`src/rtl/uart_pkg.sv`:
```
// Shared UART receive types and constants: FSM state encoding, parity selection,
// legal oversampling rates and the frame-length helper.
package uart_pkg;

    typedef enum logic [2:0] {
        RX_IDLE   = 3'd0,
        RX_START  = 3'd1,
        RX_DATA   = 3'd2,
        RX_PARITY = 3'd3,
        RX_STOP   = 3'd4
    } rx_state_e;

    localparam logic PAR_EVEN = 1'b0;
    localparam logic PAR_ODD  = 1'b1;

    localparam int PRESCALE_8  = 8;
    localparam int PRESCALE_16 = 16;
    localparam int PRESCALE_32 = 32;

    // Start and stop bits surround every frame.
    localparam int FRAME_FIXED_BITS = 2;

    function automatic int frame_bits(input int data_width, input logic par_en);
        return FRAME_FIXED_BITS + data_width + int'(par_en);
    endfunction

endpackage

```
`src/rtl/uart_rx_sampler.sv`:
```
// Per-bit oversampling counter and bit-value sampler for the UART receiver.
// With RX_MAJORITY_VOTE_EN defined the bit is a 2-of-3 vote around mid-bit.
module uart_rx_sampler
    import uart_pkg::*;
#(
    parameter int PRESCALE_W = 6
) (
    input  logic                  clk,
    input  logic                  rst,
    input  logic                  en,
    input  logic                  rx_in,
    input  logic [PRESCALE_W-1:0] prescale,
    output logic                  sampled_bit,
    output logic                  sample_strb,
    output logic                  bit_end
);

    logic [PRESCALE_W-1:0] edge_cnt_q, edge_cnt_d;
    logic [PRESCALE_W-1:0] half;
    logic [PRESCALE_W-1:0] last;

    assign half = prescale >> 1;
    assign last = prescale - 1'b1;

    // Held at zero while idle so the first cycle of a start bit is edge 0.
    always_comb begin
        edge_cnt_d = '0;
        if (en && (edge_cnt_q != last)) begin
            edge_cnt_d = edge_cnt_q + 1'b1;
        end
    end

    assign bit_end = en && (edge_cnt_q == last);

`ifdef RX_MAJORITY_VOTE_EN
    logic s_early_q, s_early_d;
    logic s_mid_q, s_mid_d;

    always_comb begin
        s_early_d = s_early_q;
        s_mid_d   = s_mid_q;
        if (en && (edge_cnt_q == half - 1'b1)) s_early_d = rx_in;
        if (en && (edge_cnt_q == half))        s_mid_d   = rx_in;
    end

    always_ff @(posedge clk or negedge rst) begin
        if (!rst) begin
            s_early_q <= 1'b1;
            s_mid_q   <= 1'b1;
        end else begin
            s_early_q <= s_early_d;
            s_mid_q   <= s_mid_d;
        end
    end

    // Third sample is the live line value; the decision lands at half+1.
    assign sample_strb = en && (edge_cnt_q == half + 1'b1);
    assign sampled_bit = (s_early_q & s_mid_q) | (s_early_q & rx_in) | (s_mid_q & rx_in);
`else
    assign sample_strb = en && (edge_cnt_q == half);
    assign sampled_bit = rx_in;
`endif

    always_ff @(posedge clk or negedge rst) begin
        if (!rst) begin
            edge_cnt_q <= '0;
        end else begin
            edge_cnt_q <= edge_cnt_d;
        end
    end

endmodule

```
`src/rtl/uart_rx_deserializer.sv`:
```
// UART receiver: start detection with glitch rejection, LSB-first data, optional
// parity and stop check. RX_MAJORITY_VOTE_EN selects 3-sample voting in the sampler.
module uart_rx_deserializer
    import uart_pkg::*;
#(
    parameter int DATA_WIDTH = 8,
    parameter int PRESCALE_W = 6
) (
    input  logic                  clk,
    input  logic                  rst,
    input  logic                  RX_IN,
    input  logic [PRESCALE_W-1:0] Prescale,
    input  logic                  PAR_EN,
    input  logic                  PAR_TYP,
    output logic [DATA_WIDTH-1:0] P_DATA,
    output logic                  data_valid,
    output logic                  par_err,
    output logic                  stp_err,
    output rx_state_e             fsm_state
);

    localparam int BCW = $clog2(DATA_WIDTH + 1);

    rx_state_e             state_q, state_d;
    logic [BCW-1:0]        bit_cnt_q, bit_cnt_d;
    logic [DATA_WIDTH-1:0] shift_q, shift_d;
    logic [DATA_WIDTH-1:0] p_data_q, p_data_d;
    logic [PRESCALE_W-1:0] pres_q, pres_d;
    logic                  par_en_q, par_en_d;
    logic                  par_typ_q, par_typ_d;
    logic                  par_flag_q, par_flag_d;
    logic                  stp_flag_q, stp_flag_d;
    logic                  data_valid_q, data_valid_d;
    logic                  par_err_q, par_err_d;
    logic                  stp_err_q, stp_err_d;
    logic                  exp_par;

    logic sampled_bit;
    logic sample_strb;
    logic bit_end;

    uart_rx_sampler #(
        .PRESCALE_W (PRESCALE_W)
    ) u_sampler (
        .clk         (clk),
        .rst         (rst),
        .en          (state_q != RX_IDLE),
        .rx_in       (RX_IN),
        .prescale    (pres_q),
        .sampled_bit (sampled_bit),
        .sample_strb (sample_strb),
        .bit_end     (bit_end)
    );

    assign exp_par = (par_typ_q == PAR_ODD) ? ~^shift_q : ^shift_q;

    always_comb begin
        state_d      = state_q;
        bit_cnt_d    = bit_cnt_q;
        shift_d      = shift_q;
        p_data_d     = p_data_q;
        pres_d       = pres_q;
        par_en_d     = par_en_q;
        par_typ_d    = par_typ_q;
        par_flag_d   = par_flag_q;
        stp_flag_d   = stp_flag_q;
        data_valid_d = 1'b0;
        par_err_d    = 1'b0;
        stp_err_d    = 1'b0;
        case (state_q)
            RX_IDLE: begin
                if (!RX_IN) begin
                    state_d    = RX_START;
                    pres_d     = Prescale;
                    par_en_d   = PAR_EN;
                    par_typ_d  = PAR_TYP;
                    bit_cnt_d  = '0;
                    par_flag_d = 1'b0;
                    stp_flag_d = 1'b0;
                end
            end
            RX_START: begin
                if (sample_strb && sampled_bit) begin
                    state_d = RX_IDLE;
                end else if (bit_end) begin
                    state_d = RX_DATA;
                end
            end
            RX_DATA: begin
                if (sample_strb) begin
                    shift_d = {sampled_bit, shift_q[DATA_WIDTH-1:1]};
                end
                if (bit_end) begin
                    if (bit_cnt_q == BCW'(DATA_WIDTH - 1)) begin
                        bit_cnt_d = '0;
                        state_d   = par_en_q ? RX_PARITY : RX_STOP;
                    end else begin
                        bit_cnt_d = bit_cnt_q + 1'b1;
                    end
                end
            end
            RX_PARITY: begin
                if (sample_strb && (sampled_bit != exp_par)) begin
                    par_flag_d = 1'b1;
                end
                if (bit_end) begin
                    state_d = RX_STOP;
                end
            end
            RX_STOP: begin
                if (sample_strb && !sampled_bit) begin
                    stp_flag_d = 1'b1;
                end
                // P_DATA is meaningful only in the data_valid cycle; errored frames leave it untouched.
                if (bit_end) begin
                    data_valid_d = !par_flag_q && !stp_flag_q;
                    par_err_d    = par_flag_q;
                    stp_err_d    = stp_flag_q;
                    if (!par_flag_q && !stp_flag_q) begin
                        p_data_d = shift_q;
                    end
                    par_flag_d = 1'b0;
                    stp_flag_d = 1'b0;
                    state_d    = RX_IDLE;
                end
            end
            default: begin
                state_d = RX_IDLE;
            end
        endcase
    end

    always_ff @(posedge clk or negedge rst) begin
        if (!rst) begin
            state_q      <= RX_IDLE;
            bit_cnt_q    <= '0;
            shift_q      <= '0;
            p_data_q     <= '0;
            pres_q       <= '0;
            par_en_q     <= 1'b0;
            par_typ_q    <= 1'b0;
            par_flag_q   <= 1'b0;
            stp_flag_q   <= 1'b0;
            data_valid_q <= 1'b0;
            par_err_q    <= 1'b0;
            stp_err_q    <= 1'b0;
        end else begin
            state_q      <= state_d;
            bit_cnt_q    <= bit_cnt_d;
            shift_q      <= shift_d;
            p_data_q     <= p_data_d;
            pres_q       <= pres_d;
            par_en_q     <= par_en_d;
            par_typ_q    <= par_typ_d;
            par_flag_q   <= par_flag_d;
            stp_flag_q   <= stp_flag_d;
            data_valid_q <= data_valid_d;
            par_err_q    <= par_err_d;
            stp_err_q    <= stp_err_d;
        end
    end

    assign P_DATA     = p_data_q;
    assign data_valid = data_valid_q;
    assign par_err    = par_err_q;
    assign stp_err    = stp_err_q;
    assign fsm_state  = state_q;

endmodule

```
`config.mk`:
```
export PLATFORM = ihp-sg13g2
export DESIGN_NAME = uart_rx_deserializer
export DESIGN_NICKNAME = d
export VERILOG_FILES = /design/src/rtl/uart_pkg.sv /design/src/rtl/uart_rx_sampler.sv /design/src/rtl/uart_rx_deserializer.sv
export SDC_FILE = /design/constraint.sdc
export NUM_CORES = 1
export LEC_CHECK = 0
export BUFFER_PORTS_ARGS = -buffer_cell sg13g2_buf_4
export CAP_MARGIN = 20
export CORE_ASPECT_RATIO = 0.8
export CORE_UTILIZATION = 35
export CTS_BUF_LIST = sg13g2_buf_16
export CTS_CLUSTER_SIZE = 8
export DETAILED_ROUTE_END_ITERATION = 8
export HOLD_SLACK_MARGIN = 0.08
export SLEW_MARGIN = 10
export SYNTH_ARGS = -nofsm -noshare
export SYNTH_HDL_FRONTEND = slang
export SYNTH_HIERARCHICAL = 1
export SYNTH_SLANG_ARGS = --single-unit
```
`constraint.sdc`:
```
create_clock -name clk -period 2 [get_ports clk]
set_clock_uncertainty 0.2 [all_clocks]
set_input_delay 0.1 -clock clk [delete_from_list [all_inputs] [get_ports clk]]
set_output_delay 0.1 -clock clk [all_outputs]
set_load 0.005 [all_outputs]
```
==> summary.md, run 1 <==
| Metric | Value |
|---|---|
| Status | finished clean |
| Seq/Total Area, Yosys | 53.4% |
| Setup WS pre-CTS | 0.141 ns |
| Root buffer selected by CTS | buf_16 |
| Cell Rows | 24 |
| Vias | 1,492 |
| Final Non-Filler Cells | 253 |
| CTS tree | done |
| Critical Path AT | 1.66 ns |
| CP Cell Sequence | nor2b_2, a221oi_1, a22oi_1, nor3_2, and2_1, nand2b_1, nand4_1, buf_4, nor2b_2, nand2_1, o21ai_1 |
| Tapcells | 0 |
| Fill cell count | 619 |
| Worst-Margin Slew | 0.235 ns |
| Gate Count Post-Synth | 194 |
| CP required | 1.84 ns |
| Port Buf Inserts | 24 |
| Initial Utilization | 36.4% |
| Remaining DRCs | 0 |
| H-Tree Depth | 3 |
| DIE AREA | 19,600 µm² |
| DP HPWL | 4.46 mm |
| PD cells | 616 nW/µm² |
| Fin crit period | 1.82 ns |
| Slowest cell on crit path | dfrbpq_1 |
| Syn_nets | 205 |
| Vias in the first global route | 1,714 |
| Worst Hold Class | flop to flop |
| I/O pins | 25 |
| Netlist Area Pre-Place | 3850 µm² |
| Total core area | 10,600 µm² |
| # setup viols final | 0 |
| Fin. max-slew vios | 0 |
| Share of cells above drive strength 1 | 17.4% |
| Worst VDD drop | 3.49 mV |
| First-pass GRT wire length | 10.1 mm |
| Fin crit share | 91.0% |
| Overall die height | 129 µm |
| GP Congestion | 0.469 |
| Synth cell types | 32 |
| Setup TNS Final | 0 ns |
| CP Class | flop to flop |
| Num CTS Buffers | 9 |
| Clock sinks | 42 |
| Worst stage delay on the critical path | 0.24 ns |
| CTS Buffer Depth | 2 |
| Avg WL per Cell | 23.3 µm |
| Seq. cell area | 2060 µm² |
| Final hold vios | 0 |
| Synth Register Bits | 42 |
| Multi-input gate area | 1660 µm² |
| Die W | 152 µm |
| Crit start category | flop |
| Highest Clock Rate | 549 MHz |
| Rel. slew slack | 90.6% |
| Synth warnings | 4 |
| Layout net count | 260 |
| Tot GR Track Use | 4.59% |
| Antenna Nets Post-Route | 0 |
| Worst setup EP type | flop |
| Largest net degree at the start of global routing | 9 |
| DRT Pass-1 Iters | 4 |
| Leakage | 392 nW |
| Clock-pin slew on the worst setup and hold paths | 0.02 ns |
| RSZ-0062 raised after global routing | no |
| Commonest non-fill, non-tap cell in the layout | dfrbpq_1 |
| Area growth from synthesis to layout | 25.5% |
| Total Wirelength | 5.89 mm |
| Critical path's top delay family | simple AND/OR/NAND/NOR gates |
| Max-fanout violation count | 0 |
| Inserted Diodes | 0 |
| Bufs and invs on worst path | 1 |
| Global route overflow | 0 |
| Post-CTS sizing | 0 |
| Most Frequent Cell on Critical Path | nor2b_2 |
| PnR worst setup slack | 0.179 ns |
| Clock latency on the worst-skew pair | 0.16 ns |
| Initial antenna violation count | 0 |
| Reg2reg setup slack | 0.18 ns |
| Post-placement cell count | 228 |
| Iter 0 DRT Violations | 56 |
| Post-Syn Area per Cell | 19.9 µm² |
| Maxcap violations | 0 |
| Vias/cell | 5.90 |
| Most frequent cells in the layout | dfrbpq_1, mux2_1, buf_4 |
| CP Max Fanout | 8 |
==> cells by family (layout without fill, tap and decap cells) <==
| group | after synthesis | in the layout | share of synthesized area [%] |
|---|---|---|---|
| mux | 26 | 26 | 12.2 |
| simple gates | 62 | 62 | 15.9 |
| xor+xnor | 22 | 22 | 8.29 |
| buf+inv | 15 | 74 | 3.58 |
| compound gates | 27 | 27 | 6.59 |
| flops | 42 | 42 | 53.4 |
==> flip-flops by register name (all words and copies together), names as in the netlist <==
register              count
par_en_q                  1
pres_q                    6
shift_q                   8
fsm_state                 3
par_flag_q                1
bit_cnt_q                 4
par_typ_q                 1
stp_err                   1
P_DATA                    8
u_sampler/edge_cnt_q      6
par_err                   1
stp_flag_q                1
data_valid                1
==> path summary, 6_finish.rpt <==
kind / cells after the start / endpoint / start
max in group asynchronous: 4 / P_DATA[0]$_DFFE_PN0P_ / rst
worst max-delay path: 11 / bit_cnt_q[1]$_DFFE_PN0P_ / pres_q[1]$_DFFE_PN0P_
worst min-delay path: 1 / bit_cnt_q[3]$_DFFE_PN0P_ / bit_cnt_q[3]$_DFFE_PN0P_
min in group asynchronous: 2 / u_sampler/edge_cnt_q[4]$_DFF_PN0_ / rst
worst min register to register: 1 / bit_cnt_q[3]$_DFFE_PN0P_ / bit_cnt_q[3]$_DFFE_PN0P_
worst max register to register: 11 / bit_cnt_q[1]$_DFFE_PN0P_ / pres_q[1]$_DFFE_PN0P_
==> routing by layer <==
layer,vias up,wire [µm],track usage (%)
Metal1,818,-,-
Metal2,659,2820,10.2
Metal3,15,3040,8.39
Metal4,0,39,0
Metal5,-,0,0
==> what timing repair did <==
action / 4_1_cts / 5_1_grt
setup endpoints to repair: 0 / 4
setup buffers: 0 / 1
endpoints found under the hold margin: 9 / 0
hold buffers: 9 / 0
==> power breakdown <==
group,total [mW],internal [mW],switching (mW)
Clock,0.937,0.662,0.274
Combinational,0.574,0.314,0.260
Sequential,1.47,1.34,0.130
==> worst register-to-register path: stages, from the launching register on <==
cell,delay (ns)
dfrbpq_1,0.24
nor2b_2,0.12
a221oi_1,0.14
a22oi_1,0.12
nor3_2,0.12
and2_1,0.20
nand2b_1,0.11
nand4_1,0.14
buf_4,0.12
nor2b_2,0.06
nand2_1,0.06
o21ai_1,0.08
==> metrics by stage <==
stage	power (mW)	instance area, µm²	util (%)	hold WS, ns
floorplan	1.90	3850	-	-0.00299
global placement	2.03	4230	40.0	0.0849
detailed placement	2.03	4230	40.0	0.0849
CTS	2.99	4820	45.6	0.0908
global route	3.12	4840	45.7	0.100
finish	2.98	4840	45.7	0.0871
==> cells in the mapped netlist (all sizes together) <==
library cell  number  area, µm²
mux2              26        472
nand2              9       68.9
nor3              11        114
o21ai             14        127
nand4              3       32.7
nand3b             3       38.1
nor2b              9       92.5
a221oi             1       14.5
or4                1       14.5
xor2               4       58.1
nand2b             7       68.9
and2               7       63.5
a22oi              2       21.7
inv               10       59.9
dfrbpq            42       2060
or3                1       12.7
nor4               2       21.8
xnor2             18        261
a21oi             10       90.7
buf                5       78.0
nor2               4       32.7
and3               2       25.4
nand3              3       27.2
==> layout make-up <==
class | instances | area share [%]
clock inverter | 6 | 0.675
clock buffer | 9 | 8.44
multi-input combinational | 137 | 34.3
sequential | 42 | 42.5
inverter | 10 | 1.24
timing repair buffer | 49 | 12.8
Power figures use the tool's default switching activity.
==> inputs of run 2 (changes only) <==
--- a/config.mk
+++ b/config.mk
@@ -8,11 +8,12 @@
 export BUFFER_PORTS_ARGS = -buffer_cell sg13g2_buf_4
 export CAP_MARGIN = 20
 export CORE_ASPECT_RATIO = 0.8
-export CORE_UTILIZATION = 35
+export CORE_UTILIZATION = 58
 export CTS_BUF_LIST = sg13g2_buf_16
 export CTS_CLUSTER_SIZE = 8
 export DETAILED_ROUTE_END_ITERATION = 8
 export HOLD_SLACK_MARGIN = 0.08
+export PLACE_DENSITY = 0.81
 export SLEW_MARGIN = 10
 export SYNTH_ARGS = -nofsm -noshare
 export SYNTH_HDL_FRONTEND = slang
==> run 2 against run 1 <==
Worst setup slack worse by 0.029 ns. Die area is 31% lower. Critical path depth fell by 2. Sequential cell count did not move. Combinational power up 4.0%. Maximum frequency fell by 1.6%. Hold slack better by 0.0011 ns. Clock power decreased by 0.5%. Design area about the same. Largest cell class unchanged.
==> summary.md, run 2 (synthesis gave the netlist of run 1 again) <==
| Metric | Value |
|---|---|
| Worst stage delay on the critical path | 0.25 ns |
| Metal4 routed WL | 245 µm |
| Initial antenna violation count | 0 |
| DP HPWL | 4.61 mm |
| Total core area | 6170 µm² |
| Cell Rows | 18 |
| CTS Buffer Depth | 2 |
| Status | finished clean |
| Vias/cell | 6.37 |
| CP Class | flop to flop |
| Worst setup path endpoint | P_DATA[1]$_DFFE_PN0P_ |
| Total Wirelength | 6.42 mm |
| R2r endpoint | P_DATA[1]$_DFFE_PN0P_ |
| DRT Pass-1 Iters | 4 |
| CP Launch Point | pres_q[1]$_DFFE_PN0P_ |
| Tapcells | 0 |
| CP required | 1.84 ns |
| Initial Utilization | 62.4% |
| Slowest cell on crit path | dfrbpq_1 |
| Register-to-Register Path Depth | 9 |
| Avg WL per Cell | 25.4 µm |
| Vias in the first global route | 1,633 |
| Vias | 1,612 |
| Share of cells above drive strength 1 | 17.8% |
| Port Buf Inserts | 24 |
| Commonest non-fill, non-tap cell in the layout | dfrbpq_1 |
| Die W | 126 µm |
| First-pass GRT wire length | 10.3 mm |
| RSZ-0062 raised after global routing | no |
| Global route overflow | 0 |
| CP Max Fanout | 8 |
| Hold path depth | 1 |
| Reg2reg setup slack | 0.15 ns |
| Fin. max-slew vios | 0 |
| Remaining DRCs | 0 |
| Metal2 Wirelength | 3.30 mm |
| Worst setup EP type | flop |
| Fin crit share | 92.5% |
| Clock latency on the worst-skew pair | 0.16 ns |
| Reg2Reg Launch Point | pres_q[1]$_DFFE_PN0P_ |
| Leakage | 129 nW |
| Crit start category | flop |
| # setup viols final | 0 |
| Worst Hold Launch | bit_cnt_q[3]$_DFFE_PN0P_ |
| DR WL Metal3 | 2.86 mm |
| DIE AREA | 13,600 µm² |
| Max-fanout violation count | 0 |
| Worst-Margin Slew | 0.262 ns |
| Critical Path AT | 1.69 ns |
| PD cells | 622 nW/µm² |
| I/O pins | 25 |
| Most frequent cells in the layout | dfrbpq_1, mux2_1, buf_4 |
| Inserted Diodes | 0 |
| Area growth from synthesis to layout | 25.6% |
| Worst VDD drop | 5.23 mV |
| Worst Hold Class | flop to flop |
| CTS tree | done |
| Highest Clock Rate | 541 MHz |
| Largest net degree at the start of global routing | 9 |
| Clock-pin slew on the worst setup and hold paths | 0.02 ns |
| Antenna Nets Post-Route | 0 |
| Final Power | 3.01 mW |
| Tot GR Track Use | 7.14% |
| Fill cell count | 223 |
| Layout net count | 260 |
| Clock sinks | 42 |
| Maxcap violations | 0 |
| GP Congestion | 0.473 |
| Final hold vios | 0 |
| Iter 0 DRT Violations | 136 |
| Overall die height | 108 µm |
| Num CTS Buffers | 9 |
| H-Tree Depth | 3 |
| Fin crit period | 1.85 ns |
| CP Cell Sequence | nor2b_2, a221oi_1, a22oi_1, nor3_2, and2_2, nand2_2, or3_1, buf_1, mux2_1 |
| Setup TNS Final | 0 ns |
| Root buffer selected by CTS | buf_16 |
| Rel. slew slack | 89.5% |
==> run 2: per-layer routing <==
metal   part of all wire (%)  GRT usage [%]  up-vias
Metal2                    51           18.2      737
Metal3                    45           11.3       47
Metal5                  0.20              0        -
Metal1                     -              -      825
Metal4                   3.8              0        3
==> run 2: worst min-delay path by stage <==
stage	slack, ns	to
3_3_place_gp	0.08	par_err$_DFF_PN0_
2_1_floorplan	-0.003	P_DATA[0]$_DFFE_PN0P_
5_1_grt	0.10	par_err$_DFF_PN0_
4_1_cts	0.08	par_err$_DFF_PN0_
6_report	0.09	bit_cnt_q[3]$_DFFE_PN0P_
3_5_place_dp	0.08	par_err$_DFF_PN0_
==> run 2: worst max-delay path: cells and delay by family (launching register included) <==
family,cells,cell delay (ns)
simple gates,5,0.70
mux,1,0.15
buf+inv,1,0.15
compound gates,2,0.27
flops,1,0.25
==> run 2: stage by stage <==
step	hold slack (ns)	utilization, %	worst slack, ns	instances	area (µm²)
after floorplan	-0.00299	-	0.184	194	3850
after global placement	0.0822	68.5	0.173	227	4230
after detailed placement	0.0786	68.5	0.0988	227	4230
after CTS	0.0839	78.0	0.0756	251	4810
after global routing	0.103	78.4	0.0368	253	4840
final	0.0882	78.4	0.150	253	4840
==> run 2: what timing repair did <==
item                                    CTS  global route
endpoints found under the setup margin    0             8
resized for setup                         0             1
hold buffers                              9             0
hold endpoints to repair                 13             0
setup buffers                             0             2
==> run 2: area by class of cell <==
cell class | count | area (µm²) | share of cell area (%)
Timing Repair Buffer | 49 | 621 | 12.8
Clock buffer | 9 | 408 | 8.44
Clock inverter | 6 | 32.7 | 0.675
Inverter | 10 | 59.9 | 1.24
Sequential cell | 42 | 2060 | 42.5
Multi-Input combinational cell | 137 | 1660 | 34.3
==> run 2: report_power, final <==
group / switching (mW) / internal, mW
Clock: 0.270 / 0.662
Combinational: 0.278 / 0.319
Sequential: 0.138 / 1.34
Total: 0.686 / 2.32
==> inputs of run 3 (changes only) <==
--- a/config.mk
+++ b/config.mk
@@ -14,6 +14,7 @@
 export DETAILED_ROUTE_END_ITERATION = 8
 export HOLD_SLACK_MARGIN = 0.08
 export PLACE_DENSITY = 0.81
+export REMOVE_ABC_BUFFERS = 1
 export SLEW_MARGIN = 10
 export SYNTH_ARGS = -nofsm -noshare
 export SYNTH_HDL_FRONTEND = slang
==> run 3 against run 2 <==
Hold slack improved by 0.0063 ns. Core utilization barely moved. Combinational power rose by 2%. Worst setup slack got worse by 0.0064 ns. Die area did not move. Critical path depth did not move. Routed wire length fell by 1.4%. Maximum frequency fell by 0.34%. Clock power rose by 0.4%. Via count did not move. Non-clock buffer count did not move. Sequential share of layout area barely moved. Largest cell class unchanged.
==> summary.md, run 3 (synthesis gave the netlist of run 1 again) <==
| Metric | Value |
|---|---|
| Final core utilization | 78.4% |
| CP Launch Point | u_sampler/edge_cnt_q[2]$_DFF_PN0_ |
| Bufs and invs on worst path | 2 |
| Fin. max-slew vios | 0 |
| Worst VDD drop | 4.62 mV |
| Remaining DRCs | 0 |
| Clock-pin slew on the worst setup and hold paths | 0.02 ns |
| Num CTS Buffers | 9 |
| Largest net degree at the start of global routing | 9 |
| Worst Hold Launch | bit_cnt_q[3]$_DFFE_PN0P_ |
| Worst Hold Class | flop to flop |
| Status | finished clean |
| Reg2reg setup slack | 0.14 ns |
| Area growth from synthesis to layout | 25.5% |
| Final instance area | 4840 µm² |
| Fin crit share | 92.8% |
| I/O pins | 25 |
| GP Congestion | 0.459 |
| Most frequent cells in the layout | dfrbpq_1, mux2_1, buf_4 |
| RSZ-0062 raised after global routing | no |
| Fin crit period | 1.86 ns |
| Inserted Diodes | 0 |
| Total core area | 6170 µm² |
| Overall die height | 108 µm |
| Worst stage delay on the critical path | 0.24 ns |
| Root buffer selected by CTS | buf_16 |
| Placed instance area | 4230 µm² |
| CP required | 1.84 ns |
| Total Wirelength | 6.32 mm |
| Reg2Reg Launch Point | u_sampler/edge_cnt_q[2]$_DFF_PN0_ |
| Layout net count | 260 |
| Worst Hold Path EP | bit_cnt_q[3]$_DFFE_PN0P_ |
| Critical path's top delay family | simple AND/OR/NAND/NOR gates |
| DP HPWL | 4.58 mm |
| Tapcells | 0 |
| PD cells | 622 nW/µm² |
| Initial antenna violation count | 0 |
| Setup WS pre-CTS | 0.0994 ns |
| Vias | 1,612 |
| Global route overflow | 0 |
| Commonest non-fill, non-tap cell in the layout | dfrbpq_1 |
| Share of cells above drive strength 1 | 17.4% |
| Final Non-Filler Cells | 253 |
| Tot GR Track Use | 7.10% |
| CTS tree | done |
| # setup viols final | 0 |
| Register-to-Register Path Depth | 9 |
| CP Cell Sequence | inv_1, a221oi_1, a22oi_1, nor3_2, and2_1, nand2_2, or3_1, buf_2, mux2_1 |
| Setup TNS Final | 0 ns |
| Clock latency on the worst-skew pair | 0.16 ns |
| CP Max Fanout | 8 |
| Initial Utilization | 62.4% |
| Antenna Nets Post-Route | 0 |
| Port Buf Inserts | 24 |
| Die W | 126 µm |
| H-Tree Depth | 3 |
| Worst setup EP type | flop |
| Highest Clock Rate | 539 MHz |
| DIE AREA | 13,600 µm² |
| Final hold vios | 0 |
| PnR worst setup slack | 0.144 ns |
| Critical Path AT | 1.70 ns |
| Hold WS | 0.0945 ns |
| CTS Buffer Depth | 2 |
| Avg WL per Cell | 25.0 µm |
| CP Class | flop to flop |
| Post-placement cell count | 228 |
| Cell Rows | 18 |
| Hold path depth | 1 |
| Iter 0 DRT Violations | 91 |
| Crit start category | flop |
| Rel. slew slack | 89.7% |
| Vias/cell | 6.37 |
| Leakage | 128 nW |
| Clock sinks | 42 |
| First-pass GRT wire length | 10.4 mm |
| Worst-Margin Slew | 0.259 ns |
| Vias in the first global route | 1,671 |
| Maxcap violations | 0 |
| DRT Pass-1 Iters | 4 |
| Slowest cell on crit path | dfrbpq_1 |
| Final Power | 3.01 mW |
| Max-fanout violation count | 0 |
| R2r endpoint | P_DATA[2]$_DFFE_PN0P_ |
| Fill cell count | 224 |
[run 3: cell count changes in the layout (fill, tap and decap cells not counted)]
| cell | before | now |
|---|---|---|
| and2_1 | 6 | 7 |
| and2_2 | 1 | 0 |
[run 3: final cells by class]
class,instances,area (µm²),area share [%]
sequential,42,2060,42.5
clock inverter,6,32.7,0.675
clock buffer,9,408,8.44
timing repair buffer,49,621,12.8
multi-input combinational,137,1660,34.3
inverter,10,59.9,1.24
[run 3: report_power, final]
part	total (mW)	switching (mW)	internal [mW]
clock network	0.936	0.274	0.662
registers	1.47	0.128	1.34
logic	0.606	0.288	0.318
total	3.01	0.690	2.32
[run 3: per-layer routing]
layer,routed length [µm],GRT usage [%]
Metal2,3200,17.7
Metal3,2890,11.5
Metal4,235,0.0735
Metal5,2,0
[run 3: how the worst max path moves through the flow]
stage                                    end  slack, ns  depth (start not counted)
CTS                 bit_cnt_q[2]$_DFFE_PN0P_       0.08                         10
floorplan           bit_cnt_q[2]$_DFFE_PN0P_       0.18                         10
detailed placement  bit_cnt_q[2]$_DFFE_PN0P_        0.1                         10
finish                 P_DATA[2]$_DFFE_PN0P_       0.14                          9
global placement    bit_cnt_q[1]$_DFFE_PN0P_       0.17                         10
global route           P_DATA[0]$_DFFE_PN0P_       0.03                          9
[run 3: what timing repair did]
item                                    in CTS  in global routing
setup buffers                                0                  1
endpoints found under the hold margin       13                  0
hold buffers                                 9                  0
endpoints found under the setup margin       0                  4
resized for setup                            0                  0
